==> src/rtl/mem_port2_arbiter_if.sv <==
// Port-2 bus bundle: CPU D-cache side, DMA BR/BG handshake, memory side and grant statistics.
// slave is the arbiter; master is the requesters plus the memory.
interface mem_port2_arbiter_if #(
  parameter int unsigned WORD_SIZE  = 16,
  parameter int unsigned BLOCK_SIZE = 64
);
  logic                  cpu_req;
  logic                  cpu_write;
  logic [WORD_SIZE-1:0]  cpu_addr;
  logic [BLOCK_SIZE-1:0] cpu_wdata;
  logic [BLOCK_SIZE-1:0] cpu_rdata;
  logic                  cpu_done;
  logic                  cpu_stall;
  logic                  dma_br;
  logic                  dma_bg;
  logic                  dma_req;
  logic                  dma_write;
  logic [WORD_SIZE-1:0]  dma_addr;
  logic [BLOCK_SIZE-1:0] dma_wdata;
  logic                  dma_done;
  logic                  mem_read;
  logic                  mem_write;
  logic [WORD_SIZE-1:0]  mem_addr;
  logic [BLOCK_SIZE-1:0] mem_wdata;
  logic [BLOCK_SIZE-1:0] mem_rdata;
  logic                  mem_ready;
  logic [15:0]           grant_count;

  modport slave (
    input  cpu_req, cpu_write, cpu_addr, cpu_wdata,
    output cpu_rdata, cpu_done, cpu_stall,
    input  dma_br, dma_req, dma_write, dma_addr, dma_wdata,
    output dma_bg, dma_done,
    output mem_read, mem_write, mem_addr, mem_wdata,
    input  mem_rdata, mem_ready,
    output grant_count
  );

  modport master (
    output cpu_req, cpu_write, cpu_addr, cpu_wdata,
    input  cpu_rdata, cpu_done, cpu_stall,
    output dma_br, dma_req, dma_write, dma_addr, dma_wdata,
    input  dma_bg, dma_done,
    input  mem_read, mem_write, mem_addr, mem_wdata,
    output mem_rdata, mem_ready,
    input  grant_count
  );
endinterface

==> src/rtl/mem_port2_arbiter.sv <==
// Arbiter for memory port 2: CPU D-cache vs DMA (BR/BG), no mid-access grant changes,
// bounded DMA tenure while a CPU access is stalled.
module mem_port2_arbiter #(
  parameter int unsigned WORD_SIZE    = 16,
  parameter int unsigned BLOCK_SIZE   = 64,
  parameter int unsigned MAX_DMA_HOLD = 32
) (
  input logic                clk,
  input logic                reset,
  mem_port2_arbiter_if.slave bus
);

  typedef enum logic [2:0] {
    StIdle,
    StCpuAcc,
    StDmaOwn,
    StDmaAcc,
    StCpuSlot,
    StCpuSlotAcc
  } state_e;

  state_e                state_q;
  logic                  dma_bg_q;
  logic                  cpu_done_q;
  logic                  dma_done_q;
  logic [BLOCK_SIZE-1:0] cpu_rdata_q;
  logic [15:0]           grant_count_q;
  logic [31:0]           hold_q;
  logic                  hold_expired;
  logic                  cpu_acc;
  logic                  rd_d;
  logic                  wr_d;
  logic [WORD_SIZE-1:0]  addr_d;
  logic [BLOCK_SIZE-1:0] wdata_d;

  assign hold_expired = (MAX_DMA_HOLD != 0) && (hold_q >= MAX_DMA_HOLD);
  assign cpu_acc      = (state_q == StCpuAcc) || (state_q == StCpuSlotAcc);

  always_ff @(posedge clk or posedge reset) begin
    if (reset) begin
      state_q       <= StIdle;
      dma_bg_q      <= 1'b0;
      cpu_done_q    <= 1'b0;
      dma_done_q    <= 1'b0;
      cpu_rdata_q   <= '0;
      grant_count_q <= '0;
      hold_q        <= '0;
    end else begin
      cpu_done_q <= 1'b0;
      dma_done_q <= 1'b0;
      // Hold counter only measures how long the CPU has been kept waiting by the DMA.
      if ((state_q == StDmaOwn || state_q == StDmaAcc) && bus.cpu_req && (hold_q != '1)) begin
        hold_q <= hold_q + 32'd1;
      end
      unique case (state_q)
        StIdle: begin
          if (bus.cpu_req) begin
            state_q <= StCpuAcc;
          end else if (bus.dma_br) begin
            state_q       <= StDmaOwn;
            dma_bg_q      <= 1'b1;
            grant_count_q <= grant_count_q + 16'd1;
            hold_q        <= '0;
          end
        end
        StCpuAcc, StCpuSlotAcc: begin
          if (bus.mem_ready) begin
            if (!bus.cpu_write) cpu_rdata_q <= bus.mem_rdata;
            cpu_done_q <= 1'b1;
            if (bus.dma_br) begin
              state_q       <= StDmaOwn;
              dma_bg_q      <= 1'b1;
              grant_count_q <= grant_count_q + 16'd1;
              hold_q        <= '0;
            end else begin
              state_q <= StIdle;
            end
          end
        end
        StDmaOwn: begin
          // Preemption wins over a new DMA request so a busy DMA cannot starve the CPU.
          if (hold_expired && bus.cpu_req) begin
            state_q  <= StCpuSlot;
            dma_bg_q <= 1'b0;
          end else if (bus.dma_req) begin
            state_q <= StDmaAcc;
          end else if (!bus.dma_br) begin
            state_q  <= StIdle;
            dma_bg_q <= 1'b0;
          end
        end
        StDmaAcc: begin
          if (bus.mem_ready) begin
            state_q    <= StDmaOwn;
            dma_done_q <= 1'b1;
          end
        end
        StCpuSlot: state_q <= StCpuSlotAcc;
        default:   state_q <= StIdle;
      endcase
    end
  end

  always_comb begin
    rd_d    = 1'b0;
    wr_d    = 1'b0;
    addr_d  = '0;
    wdata_d = '0;
    if (cpu_acc) begin
      rd_d    = ~bus.cpu_write;
      wr_d    = bus.cpu_write;
      addr_d  = bus.cpu_addr;
      wdata_d = bus.cpu_wdata;
    end else if (state_q == StDmaAcc) begin
      rd_d    = ~bus.dma_write;
      wr_d    = bus.dma_write;
      addr_d  = bus.dma_addr;
      wdata_d = bus.dma_wdata;
    end
  end

  assign bus.mem_read    = rd_d;
  assign bus.mem_write   = wr_d;
  assign bus.mem_addr    = addr_d;
  assign bus.mem_wdata   = wdata_d;
  assign bus.cpu_rdata   = cpu_rdata_q;
  assign bus.cpu_done    = cpu_done_q;
  assign bus.dma_done    = dma_done_q;
  assign bus.dma_bg      = dma_bg_q;
  assign bus.grant_count = grant_count_q;
  assign bus.cpu_stall   = bus.cpu_req & ~reset & ~cpu_acc;

endmodule

==> src/flat_wrapper.sv <==
// flat-port wrapper written by rule: the top's interface ports become plain ports
module mem_port2_arbiter_flat 
#(
  parameter int unsigned WORD_SIZE    = 16,
  parameter int unsigned BLOCK_SIZE   = 64,
  parameter int unsigned MAX_DMA_HOLD = 32
)
  (clk, reset, bus_cpu_req, bus_cpu_write, bus_cpu_addr, bus_cpu_wdata, bus_cpu_rdata, bus_cpu_done, bus_cpu_stall, bus_dma_br, bus_dma_req, bus_dma_write, bus_dma_addr, bus_dma_wdata, bus_dma_bg, bus_dma_done, bus_mem_read, bus_mem_write, bus_mem_addr, bus_mem_wdata, bus_mem_rdata, bus_mem_ready, bus_grant_count);
  mem_port2_arbiter_if #(.WORD_SIZE(WORD_SIZE), .BLOCK_SIZE(BLOCK_SIZE)) bus_i ();
  input logic clk;
  input logic reset;
  input wire logic [$bits(bus_i.cpu_req)-1:0] bus_cpu_req;
  input wire logic [$bits(bus_i.cpu_write)-1:0] bus_cpu_write;
  input wire logic [$bits(bus_i.cpu_addr)-1:0] bus_cpu_addr;
  input wire logic [$bits(bus_i.cpu_wdata)-1:0] bus_cpu_wdata;
  output wire logic [$bits(bus_i.cpu_rdata)-1:0] bus_cpu_rdata;
  output wire logic [$bits(bus_i.cpu_done)-1:0] bus_cpu_done;
  output wire logic [$bits(bus_i.cpu_stall)-1:0] bus_cpu_stall;
  input wire logic [$bits(bus_i.dma_br)-1:0] bus_dma_br;
  input wire logic [$bits(bus_i.dma_req)-1:0] bus_dma_req;
  input wire logic [$bits(bus_i.dma_write)-1:0] bus_dma_write;
  input wire logic [$bits(bus_i.dma_addr)-1:0] bus_dma_addr;
  input wire logic [$bits(bus_i.dma_wdata)-1:0] bus_dma_wdata;
  output wire logic [$bits(bus_i.dma_bg)-1:0] bus_dma_bg;
  output wire logic [$bits(bus_i.dma_done)-1:0] bus_dma_done;
  output wire logic [$bits(bus_i.mem_read)-1:0] bus_mem_read;
  output wire logic [$bits(bus_i.mem_write)-1:0] bus_mem_write;
  output wire logic [$bits(bus_i.mem_addr)-1:0] bus_mem_addr;
  output wire logic [$bits(bus_i.mem_wdata)-1:0] bus_mem_wdata;
  input wire logic [$bits(bus_i.mem_rdata)-1:0] bus_mem_rdata;
  input wire logic [$bits(bus_i.mem_ready)-1:0] bus_mem_ready;
  output wire logic [$bits(bus_i.grant_count)-1:0] bus_grant_count;
  assign bus_i.cpu_req = bus_cpu_req;
  assign bus_i.cpu_write = bus_cpu_write;
  assign bus_i.cpu_addr = bus_cpu_addr;
  assign bus_i.cpu_wdata = bus_cpu_wdata;
  assign bus_cpu_rdata = bus_i.cpu_rdata;
  assign bus_cpu_done = bus_i.cpu_done;
  assign bus_cpu_stall = bus_i.cpu_stall;
  assign bus_i.dma_br = bus_dma_br;
  assign bus_i.dma_req = bus_dma_req;
  assign bus_i.dma_write = bus_dma_write;
  assign bus_i.dma_addr = bus_dma_addr;
  assign bus_i.dma_wdata = bus_dma_wdata;
  assign bus_dma_bg = bus_i.dma_bg;
  assign bus_dma_done = bus_i.dma_done;
  assign bus_mem_read = bus_i.mem_read;
  assign bus_mem_write = bus_i.mem_write;
  assign bus_mem_addr = bus_i.mem_addr;
  assign bus_mem_wdata = bus_i.mem_wdata;
  assign bus_i.mem_rdata = bus_mem_rdata;
  assign bus_i.mem_ready = bus_mem_ready;
  assign bus_grant_count = bus_i.grant_count;
  mem_port2_arbiter #(.WORD_SIZE(WORD_SIZE), .BLOCK_SIZE(BLOCK_SIZE), .MAX_DMA_HOLD(MAX_DMA_HOLD)) u_core (.clk(clk), .reset(reset), .bus(bus_i));
endmodule
==> config.mk <==
export PLATFORM = ihp-sg13g2
export DESIGN_NAME = mem_port2_arbiter_flat
export DESIGN_NICKNAME = d
export VERILOG_FILES = /design/src/rtl/mem_port2_arbiter_if.sv /design/src/rtl/mem_port2_arbiter.sv /design/src/flat_wrapper.sv
export SDC_FILE = /design/constraint.sdc
export NUM_CORES = 1
export LEC_CHECK = 0
export ABC_AREA = 1
export BUFFER_PORTS_ARGS = -buffer_cell sg13g2_buf_2
export CORE_MARGIN = 18
export CORE_UTILIZATION = 45
export DETAILED_ROUTE_END_ITERATION = 16
export PLACE_DENSITY = 0.82
export SETUP_SLACK_MARGIN = 0.4
export SYNTH_ARGS = -nofsm -noshare
export SYNTH_HDL_FRONTEND = slang
export SYNTH_SLANG_ARGS = --single-unit
export TNS_END_PERCENT = 20
==> constraint.sdc <==
create_clock -name clk -period 4.65 [get_ports clk]
set_input_delay 0.2325 -clock clk [delete_from_list [all_inputs] [get_ports clk]]
set_output_delay 0.2325 -clock clk [all_outputs]
set_load 0.01 [all_outputs]
==> metrics.yaml, run 1 <==
global_routing:
  antenna_found_initial: 0
  grt_pass1_vias: 6412
  grt_pass1_wl_um: 51400
  grt-ovfl-total: 0
  grt_usage: 0.120
  grt_max_degree: 17
placement:
  numPortBuffers: 397
  place_hpwl_um: 28400
  routabilityCongestion: 0.686
  dp_slack_ns: 2.70
critical_path:
  end_kind: "primary output"
  cp.required_ns: 4.42
  cp-startpoint: "u_core.state_q[0]"
  worst-setup-path-type: "reg2out"
  cp_data_arrival_time_ns: 1.83
  r2r-start: "u_core.state_q[0]"
  r2r_cells: 11
  r2r_slack_ns: 2.63
  crit_fanout: 8
  rr_endpoint: "u_core.bus.cpu_rdata[47]"
  start_kind: "flip-flop"
logic_synthesis:
  synth_seq_area_share: 0.509
  syn_area_per_cell_um2: 15.3
  yosysTopAreaCell: "dfrbpq_1"
  synth_warnings: 1
  synth_top_cell_area_share: 0.509
  synth_cell_types: 31
  synthesis.instances: 743
  synth_nets: 975
  ys_top_cells_by_count: "nand2_1, inv_1, dfrbpq_1"
  dominantRegCellSynth: "dfrbpq_1"
  yosysMostFrequentCell: "nand2_1"
  synth-seq-cells: 118
  synth.area.top_cells: "dfrbpq_1, mux2_1, nand2_1"
  netlist_area_um2: 11400
clock_tree:
  cts_root_buffer: "buf_8"
  cts.sinks: 118
  numCtsBuffers: 49
  ctsResizeCount: 0
  postCtsSetupBuffers: 0
  cts_hold_buf: 0
  cts.clk_slew.worst_paths_ns: 0.03
  clockBufferDepth: 3
  tritoncts: "built"
  h-tree-depth: 5
  clock_latency_ns: 0.36
flow_run:
  drv_cap: 0
drt:
  post_drt_via_cell_ratio: 5.47
  drc_errors: 0
  vias: 6703
  wire_per_inst_um: 29.4
  wirelength_um: 36000
  drt-initial-drc-count: 320
  firstDrtPassIters: 5
  detail-route-antenna-nets: 0
floorplanning:
  n_tap_cell: 0
  die_w_um: 195
  row_count: 41
  start_util: 0.463
  die_h_um: 195
  die-area_um2: 38000
  core_um2: 24500
  io_pins: 398
timing:
  grt_setup_unrepaired: "false"
  timing.fmax_ghz: 0.484
  drv_fanout: 1
  period_share: 0.444
  min_period_ns: 2.06
  holdWs_ns: 0.0666
  fin_skew_ns: 0.00564
  tightest_slew_ns: 0.309
  fin_setup_tns_ns: 0
  hold_viol: 0
  slew-limit-headroom: 0.877
  setup_viol: 0
  maxSlewViolCount: 0
  fin_ws_ns: 2.59
power_and_ir_drop:
  leakagePower_nw: 642
  power_density_nw_per_um2: 287
  worst_ir_drop_vdd_mv: 5.72
hold_path:
  hold_path_end: "u_core.bus.cpu_rdata[62]"
  whs_path_depth: 2
  worstHoldStart: "bus_mem_rdata[62]"
  holdCritPathClass: "in2reg"
run_status:
  status: "finished, violations left"
  violations: "fanout limit"
finish:
  drive_above_1_share: 0.384
  final_nets: 1449
  insertedDiodeCount: 0
  area_growth_pct: 46.7
## kinds of logic after synthesis
family	synth area share
AOI/OAI and AO/OA	0.0845
xor gates and xnor gates	0.0153
muxes	0.102
and+or+nand+nor	0.205
buffers and inverters	0.0845
DFF	0.509
## metrics by stage
stage	util	instances	instance area (um^2)	power, mW
after CTS	0.679	1225	16700	4.78
after global routing	0.679	1225	16700	4.95
after global placement	0.616	1166	15100	3.29
final	0.679	1225	16700	4.78
after detailed placement	0.616	1166	15100	3.32
after floorplan	-	743	11400	2.60
## final cells by class
cell class | instances | area, um^2
inverter | 128 | 704
fill | 1128 | 7870
clock inverter | 10 | 54.4
sequential | 118 | 5780
clock buffer | 49 | 1500
timing repair buffer | 453 | 4010
multi-input combinational | 467 | 4620
## state kept, by name, summed over array words and instances, names as in the netlist
name and count:
u_core.bus.cpu_rdata 64, u_core.hold_q 32, u_core.bus.grant_count 16, u_core.state_q 3
u_core.bus.cpu_done 1, u_core.bus.dma_bg 1, u_core.bus.dma_done 1
## placed cells by master, fill, tap and decap left out, drive strengths merged, types with 2 or more instances in the layout
cell	instances
nand2	139
nand3	21
xor2	2
nor2b	12
nor2	73
a21oi	14
and3	3
nor3	29
dfrbpq	118
o21ai	87
nand2b	4
buf	502
mux2	64
and2	4
xnor2	10
inv	138
## critical path, cell delays in order, from the launching register on
cell	delay (ns)
dfrbpq_1	0.21
inv_1	0.05
nor2_1	0.07
buf_1	0.18
buf_1	0.18
buf_1	0.15
buf_1	0.17
buf_1	0.19
nand2_1	0.07
o21ai_1	0.08
buf_2	0.13
## worst max-delay path by stage
stage / cells past startpoint / to
after global routing: 10 / bus_mem_wdata[45]
after floorplan: 1 / u_core.bus.cpu_done
after CTS: 10 / bus_mem_wdata[45]
after global placement: 11 / u_core.bus.cpu_rdata[53]
final: 10 / bus_mem_wdata[45]
after detailed placement: 11 / u_core.bus.cpu_rdata[47]
## routing by layer
layer,vias to the layer above,wire [um],GRT usage
Metal2,3106,19000,0.309
Metal5,-,0,0
Metal1,3398,-,-
Metal4,0,1310,0.00394
Metal3,199,15700,0.182
## where the power goes
group / total (mW) / internal [mW] / switching [mW]
Clock: 1.44 / 1.02 / 0.414
Combinational: 1.39 / 0.640 / 0.750
Sequential: 1.95 / 1.82 / 0.131
Power figures use the tool's default switching activity.
==> run 2, diff against run 1 <==
CORE_UTILIZATION = 42   (was 45)
PLACE_DENSITY = 0.81   (was 0.82)
clock period = 1.8 ns   (was 4.65 ns; I/O delays follow)
==> run 2 against run 1 <==
Net effect:
- the run still ends with fanout limit unresolved
- die area rose by 5.8%
- utilization rose by 1.4 points
- first-iteration DRC count rose by 80%
- clock power rose to 2.6 times the previous value
- non-clock buffer count rose by 121
- register-to-register slack got worse by 2.4 ns
- flip-flop and latch count did not move
- cell area rose by 11%
- critical path type is now reg2reg
- critical endpoint is now u_core.state_q[2]
- largest power group unchanged
==> metrics.yaml, run 2 (synthesis gave the netlist of run 1 again) <==
run_status:
  status: "finished, violations left"
  violations: "fanout limit"
placement:
  numPortBuffers: 397  # unchanged
  place_hpwl_um: 28800  # +1.5%
  routabilityCongestion: 0.587  # -14%
  dp_slack_ns: 0.288  # -2.41 ns
critical_path:
  crit_end: "u_core.state_q[2]"
  cp_data_arrival_time_ns: 1.77  # -0.06 ns
  start_kind: "flip-flop"
  cp.required_ns: 2.04  # -2.38 ns
  worst-setup-path-type: "reg2reg"
  r2r_slack_ns: 0.26  # -2.37 ns
  crit_fanout: 3  # -5
  end_kind: "flip-flop"
  rr_endpoint: "u_core.state_q[2]"
  r2r-start: "u_core.hold_q[9]"
  r2r_cells: 11  # unchanged
  cp-startpoint: "u_core.hold_q[9]"
timing:
  maxSlewViolCount: 0  # unchanged
  slew-limit-headroom: 0.881  # +0.00395
  period_share: 0.854
  holdWs_ns: 0.0487  # -0.0179 ns
  fin_skew_ns: 0.0116  # +0.00598 ns
  fin_ws_ns: 0.263  # -2.32 ns
  fin_setup_tns_ns: 0  # unchanged
  setup_viol: 0  # unchanged
  drv_fanout: 1  # unchanged
  timing.fmax_ghz: 0.651
  tightest_slew_ns: 0.299  # -0.00990 ns
  hold_viol: 0  # unchanged
  min_period_ns: 1.54
  grt_setup_unrepaired: "true"
floorplanning:
  die_h_um: 200  # +2.9%
  core_um2: 26700  # +8.7%
  start_util: 0.426  # -0.0370
  n_tap_cell: 0  # unchanged
  io_pins: 398  # unchanged
  die-area_um2: 40200  # +5.8%
  row_count: 43  # +4.9%
  die_w_um: 200  # +2.9%
finish:
  insertedDiodeCount: 0  # unchanged
  layout_common_cells: "buf_2, inv_1, nand2_1, dfrbpq_1, o21ai_1"
  fill_cells: 1163  # +3.1%
  final_util: 0.693  # +0.0142
  largest_register_ffs: 64  # unchanged
  layout_commonest_cell: "buf_2"
  final_nets: 1570  # +8.4%
  area_growth_pct: 62.8
  drive_above_1_share: 0.406  # +0.0212
clock_tree:
  cts.clk_slew.worst_paths_ns: 0.03  # about the same
  tritoncts: "built"
  h-tree-depth: 5  # unchanged
  cts_root_buffer: "buf_8"
  clockBufferDepth: 3  # unchanged
  clock_latency_ns: 0.37  # about the same
  numCtsBuffers: 49  # unchanged
  cts.sinks: 118  # unchanged
global_routing:
  grt_pass1_wl_um: 55900  # +8.8%
  antenna_found_initial: 0  # unchanged
  grt_usage: 0.126  # +0.00558
  grt-ovfl-total: 0  # unchanged
  grt_pass1_vias: 6997  # +9.1%
  grt_max_degree: 17  # unchanged
power_and_ir_drop:
  power_density_nw_per_um2: 700  # +140%
  leakagePower_nw: 702  # +9.4%
  worst_ir_drop_vdd_mv: 11.1  # +94%
drt:
  drt-initial-drc-count: 576  # +80%
  wire_per_inst_um: 31.9  # +8.6%
  detail-route-antenna-nets: 0  # unchanged
  vias: 7753  # +16%
  wirelength_um: 42900  # +19%
  firstDrtPassIters: 5  # unchanged
  post_drt_via_cell_ratio: 5.76  # +5.3%
  drc_errors: 0  # unchanged
flow_run:
  drv_cap: 0  # unchanged
hold_path:
  holdCritPathClass: "in2reg"
[run 2: cell types whose count changed in the layout (fill, tap and decap cells not counted), moves of 8 or more]
cell,before,now
nor2_1,66,58
dlygate4sd3_1,0,66
nand2_2,4,14
nor2_2,7,15
nand2_1,135,125
buf_4,0,10
buf_2,397,419
buf_1,56,73
[run 2: per-layer routing]
layer,share of wire,GRT usage,vias to the layer above,wire (um)
Metal1,-,-,3651,-
Metal2,0.50,0.333,3610,21500
Metal3,0.40,0.175,490,17200
Metal4,0.099,0.0135,2,4230
Metal5,0.000093,0,-,4
[run 2: metrics by stage]
stage	total power [mW]	cell area, um^2	cells
after detailed placement	8.59	15200	1174
after global routing	13.4	18500	1346
final	13.0	18500	1346
after floorplan	6.69	11400	743
after global placement	8.52	15200	1174
after CTS	12.6	18100	1313
[run 2: how the worst min path moves through the flow]
stage / startpoint / end / slack, ns / cells past startpoint
6_report: bus_dma_br / u_core.bus.dma_bg / 0.05 / 5
5_1_grt: bus_dma_br / u_core.bus.dma_bg / 0.08 / 5
4_1_cts: bus_dma_br / u_core.bus.dma_bg / 0.04 / 5
3_5_place_dp: bus_mem_rdata[53] / u_core.bus.cpu_rdata[53] / 0.28 / 2
3_3_place_gp: bus_mem_rdata[12] / u_core.bus.cpu_rdata[12] / 0.28 / 2
2_1_floorplan: bus_mem_ready / u_core.bus.dma_done / 0.21 / 2
[run 2: area by class of cell]
cell class	instances	area [um^2]	area share
flip-flops and latches	118	5790	0.313
repair buffers	574	5700	0.308
multi-input cells	467	4740	0.256
clock buffers	49	1500	0.0813
inverters	128	715	0.0386
clock inverters	10	54.4	0.00294
[run 2: critical path: stages (launching register included)]
cell and delay (ns):
dfrbpq_1 0.21, inv_1 0.10, nand2_1 0.09, nor3_1 0.14
nand2_1 0.10, nor2_1 0.14, nor2_1 0.11, nor3_1 0.17
nand2b_1 0.14, nand2_1 0.08, nand2_1 0.07, nand2_1 0.05
[run 2: power by group]
group / internal (mW) / total (mW) / switching (mW)
Clock: 2.65 / 3.79 / 1.14
Combinational: 1.97 / 4.07 / 2.10
Sequential: 4.72 / 5.09 / 0.378
[run 2: what timing repair did]
item | CTS | global route
setup endpoints to repair | 138 | 165
resized for setup | 37 | 37
hold buffers | 66 | 0
setup buffers | 14 | 33
pin swaps | 7 | 19
endpoints found under the hold margin | 68 | 0
==> run 3, diff against run 2 <==
ABC_AREA = 0   (was 1)
CORE_ASPECT_RATIO = 2   (was default)
==> run 3 against run 2 <==
Net effect:
- the flow still finishes with violations (fanout limit)
- via count grew 12%
- synthesized cell count shrank 12%
- critical endpoint is now u_core.hold_q[14]
- combinational power grew 13%
- cell count shrank 8.4%
- flip-flop and latch count is the same
==> metrics.yaml, run 3 <==
critical_path:
  worst-setup-path-type: "reg2reg"
  slowest_delay_ns: 0.26  # +0.05 ns
  start_kind: "flip-flop"
  crit_fanout: 8  # +5
  cp.required_ns: 2.03  # about the same
  path_cells: "and4_2 -> nand4_1 -> o21ai_1 -> buf_2 -> o21ai_1 -> a21oi_1"
  critical_path.most_common_cell: "o21ai_1"
  end_kind: "flip-flop"
  r2r_cells: 6  # -5
  r2r_slack_ns: 0.25  # about the same
  critPathBufInv: 1  # unchanged
  cpLargestDelayFamily: "compound AO/OA/AOI/OAI gates"
  cp_slowest_cell: "o21ai_1"
  r2r-start: "u_core.hold_q[19]"
  cp_data_arrival_time_ns: 1.77  # about the same
  rr_endpoint: "u_core.hold_q[14]"
power_and_ir_drop:
  p_sw_mw: 4.08  # +12%
  p_int_mw: 9.58  # +2.6%
  clkPwrFrac: 0.287  # -0.006
  p_sw_frac: 0.299  # +0.0189
  leakagePower_nw: 735  # +4.8%
  comb_power_share: 0.338  # +0.024
  p_total_mw: 13.7  # +5.4%
  power_density_nw_per_um2: 741  # +5.8%
  worst_ir_drop_vdd_mv: 12.2  # +10%
  seqPwrFrac: 0.376  # -0.017
clock_tree:
  cts_root_buffer: "buf_8"
  h-tree-depth: 5  # unchanged
  tritoncts: "built"
  numCtsBuffers: 49  # unchanged
  cts.clk_slew.worst_paths_ns: 0.03  # about the same
  cts.sinks: 118  # unchanged
  clock_latency_ns: 0.38  # about the same
  clockBufferDepth: 3  # unchanged
logic_synthesis:
  synth_compound_area_frac: 0.118  # +0.0336
  synth_top_cell_area_share: 0.509  # +0.000623
  synth_nets: 884  # -9.3%
  netlist_area_um2: 11400  # about the same
  synth.area.top_cells: "dfrbpq_1, mux2_1, a22oi_1"
  synth_xor_area_frac: 0.0256  # +0.0103
  synth_warnings: 1  # unchanged
  synth.area.mux_share: 0.110  # +0.00812
  synth_seq_area_share: 0.509  # +0.000623
  dominantRegCellSynth: "dfrbpq_1"
  syn_area_per_cell_um2: 17.4  # +14%
  yosysMostFrequentCell: "dfrbpq_1"
  yosysTopAreaCell: "dfrbpq_1"
  synthesis.instances: 652  # -12%
  synthSimpleGateAreaFrac: 0.147  # -0.0575
  synth_cell_types: 29  # -6.5%
  synth-seq-cells: 118  # unchanged
  ys_top_cells_by_count: "dfrbpq_1, inv_1, a22oi_1"
  synth_comb_area_leader: "simple AND/OR/NAND/NOR gates"
timing:
  drv_fanout: 1  # unchanged
  hold_viol: 0  # unchanged
  period_share: 0.859  # +0.00516
  slew-limit-headroom: 0.889  # +0.00784
  fin_setup_tns_ns: 0  # unchanged
  min_period_ns: 1.55  # +0.00928 ns
  fin_skew_ns: 0.0102  # -0.00145 ns
  grt_setup_unrepaired: "true"
  holdWs_ns: 0.0954  # +0.0468 ns
  setup_viol: 0  # unchanged
  timing.fmax_ghz: 0.647  # -0.60%
  tightest_slew_ns: 0.280  # -0.0197 ns
  maxSlewViolCount: 0  # unchanged
global_routing:
  grt_max_degree: 17  # unchanged
  grt_pass1_vias: 7714  # +10%
  grt_pass1_wl_um: 67700  # +21%
  grt_usage: 0.153  # +0.0271
  grt-ovfl-total: 0  # unchanged
  antenna_found_initial: 0  # unchanged
finish:
  insertedDiodeCount: 0  # unchanged
  fill_cells: 1021  # -12%
  largest_register_ffs: 64  # unchanged
  final_util: 0.691  # -0.00249
  final_nets: 1457  # -7.2%
  area_growth_pct: 62.3
  drive_above_1_share: 0.424  # +0.0185
  layout_common_cells: "buf_2, dfrbpq_1, inv_1, a22oi_1, mux2_1"
  layout_commonest_cell: "buf_2"
placement:
  place_hpwl_um: 29800  # +3.5%
  numPortBuffers: 397  # unchanged
  routabilityCongestion: 0.660  # +12%
flow_run:
  drv_cap: 0  # unchanged
hold_path:
  hold_path_end: "u_core.state_q[2]"
  worstHoldStart: "bus_cpu_req"
  holdCritPathClass: "in2reg"
  whs_path_depth: 3  # -2
run_status:
  status: "finished, violations left"
  violations: "fanout limit"
drt:
  vias: 8709  # +12%
  firstDrtPassIters: 5  # unchanged
  post_drt_via_cell_ratio: 7.06  # +23%
  drc_errors: 0  # unchanged
  wire_per_inst_um: 43.0  # +35%
  drt-initial-drc-count: 979  # +70%
  wirelength_um: 53000  # +23%
  detail-route-antenna-nets: 0  # unchanged
floorplanning:
  n_tap_cell: 0  # unchanged
  core_um2: 26700  # about the same
  die_w_um: 152  # -24%
  start_util: 0.426  # about the same
  row_count: 61  # +42%
  io_pins: 398  # unchanged
  die_h_um: 269  # +34%
  die-area_um2: 40900  # +1.7%
[run 3: through the flow]
| stage | std cells | area [um^2] | setup slack [ns] |
|---|---|---|---|
| floorplan | 652 | 11400 | 0.458 |
| global placement | 1077 | 15100 | 0.323 |
| detailed placement | 1078 | 15100 | 0.293 |
| CTS | 1213 | 18000 | 0.361 |
| global route | 1233 | 18400 | 0.187 |
| finish | 1233 | 18400 | 0.254 |
[run 3: cell type report]
class / count / area (um^2) / share of cell area
inverter: 91 / 503 / 0.0273
multi-input combinational: 388 / 4630 / 0.251
clock buffer: 49 / 1500 / 0.0816
sequential: 118 / 5800 / 0.315
timing repair buffer: 577 / 5940 / 0.322
clock inverter: 10 / 54.4 / 0.00295
[run 3: tightest hold or removal path: stages]
cell and delay [ns]:
buf_2 0.11, o21ai_1 0.11, o21ai_1 0.10
[run 3: what timing repair did]
action                     CTS  global route
gates cloned                 0             0
pin swaps                    3            15
hold endpoints to repair    70             0
resized for setup           45            42
setup endpoints to repair  157           179
setup buffers                8            20
hold buffers                68             0
[run 3: worst max-delay path by stage]
stage,start,end,cells past startpoint
final,u_core.hold_q[19],u_core.hold_q[14],6
after global routing,u_core.hold_q[19],u_core.hold_q[14],6
after CTS,u_core.state_q[0],u_core.bus.cpu_rdata[20],6
after detailed placement,u_core.hold_q[1],u_core.hold_q[24],6
after global placement,u_core.hold_q[1],u_core.hold_q[24],6
after floorplan,u_core.hold_q[11],u_core.hold_q[27],8
[run 3: logic make-up after synthesis]
group / Yosys count
AOI/OAI and AO/OA: 131
xor gates and xnor gates: 20
buffers and inverters: 146
DFF: 118
muxes: 69
and+or+nand+nor: 168
[run 3: routing by layer]
metal	track usage	wire, um
Metal2	0.400	23500
Metal5	0.00155	432
Metal3	0.201	20200
Metal4	0.0383	8820
[run 3: power groups by stage]
stage                     registers, mW  logic, mW  clock network, mW
after detailed placement           5.03       3.58                  0
after CTS                          5.03       3.99               3.73
after global placement             5.00       3.52                  0
final                              5.13       4.61               3.91
after floorplan                    5.10       1.63                  0
after global routing               5.17       4.82               4.02
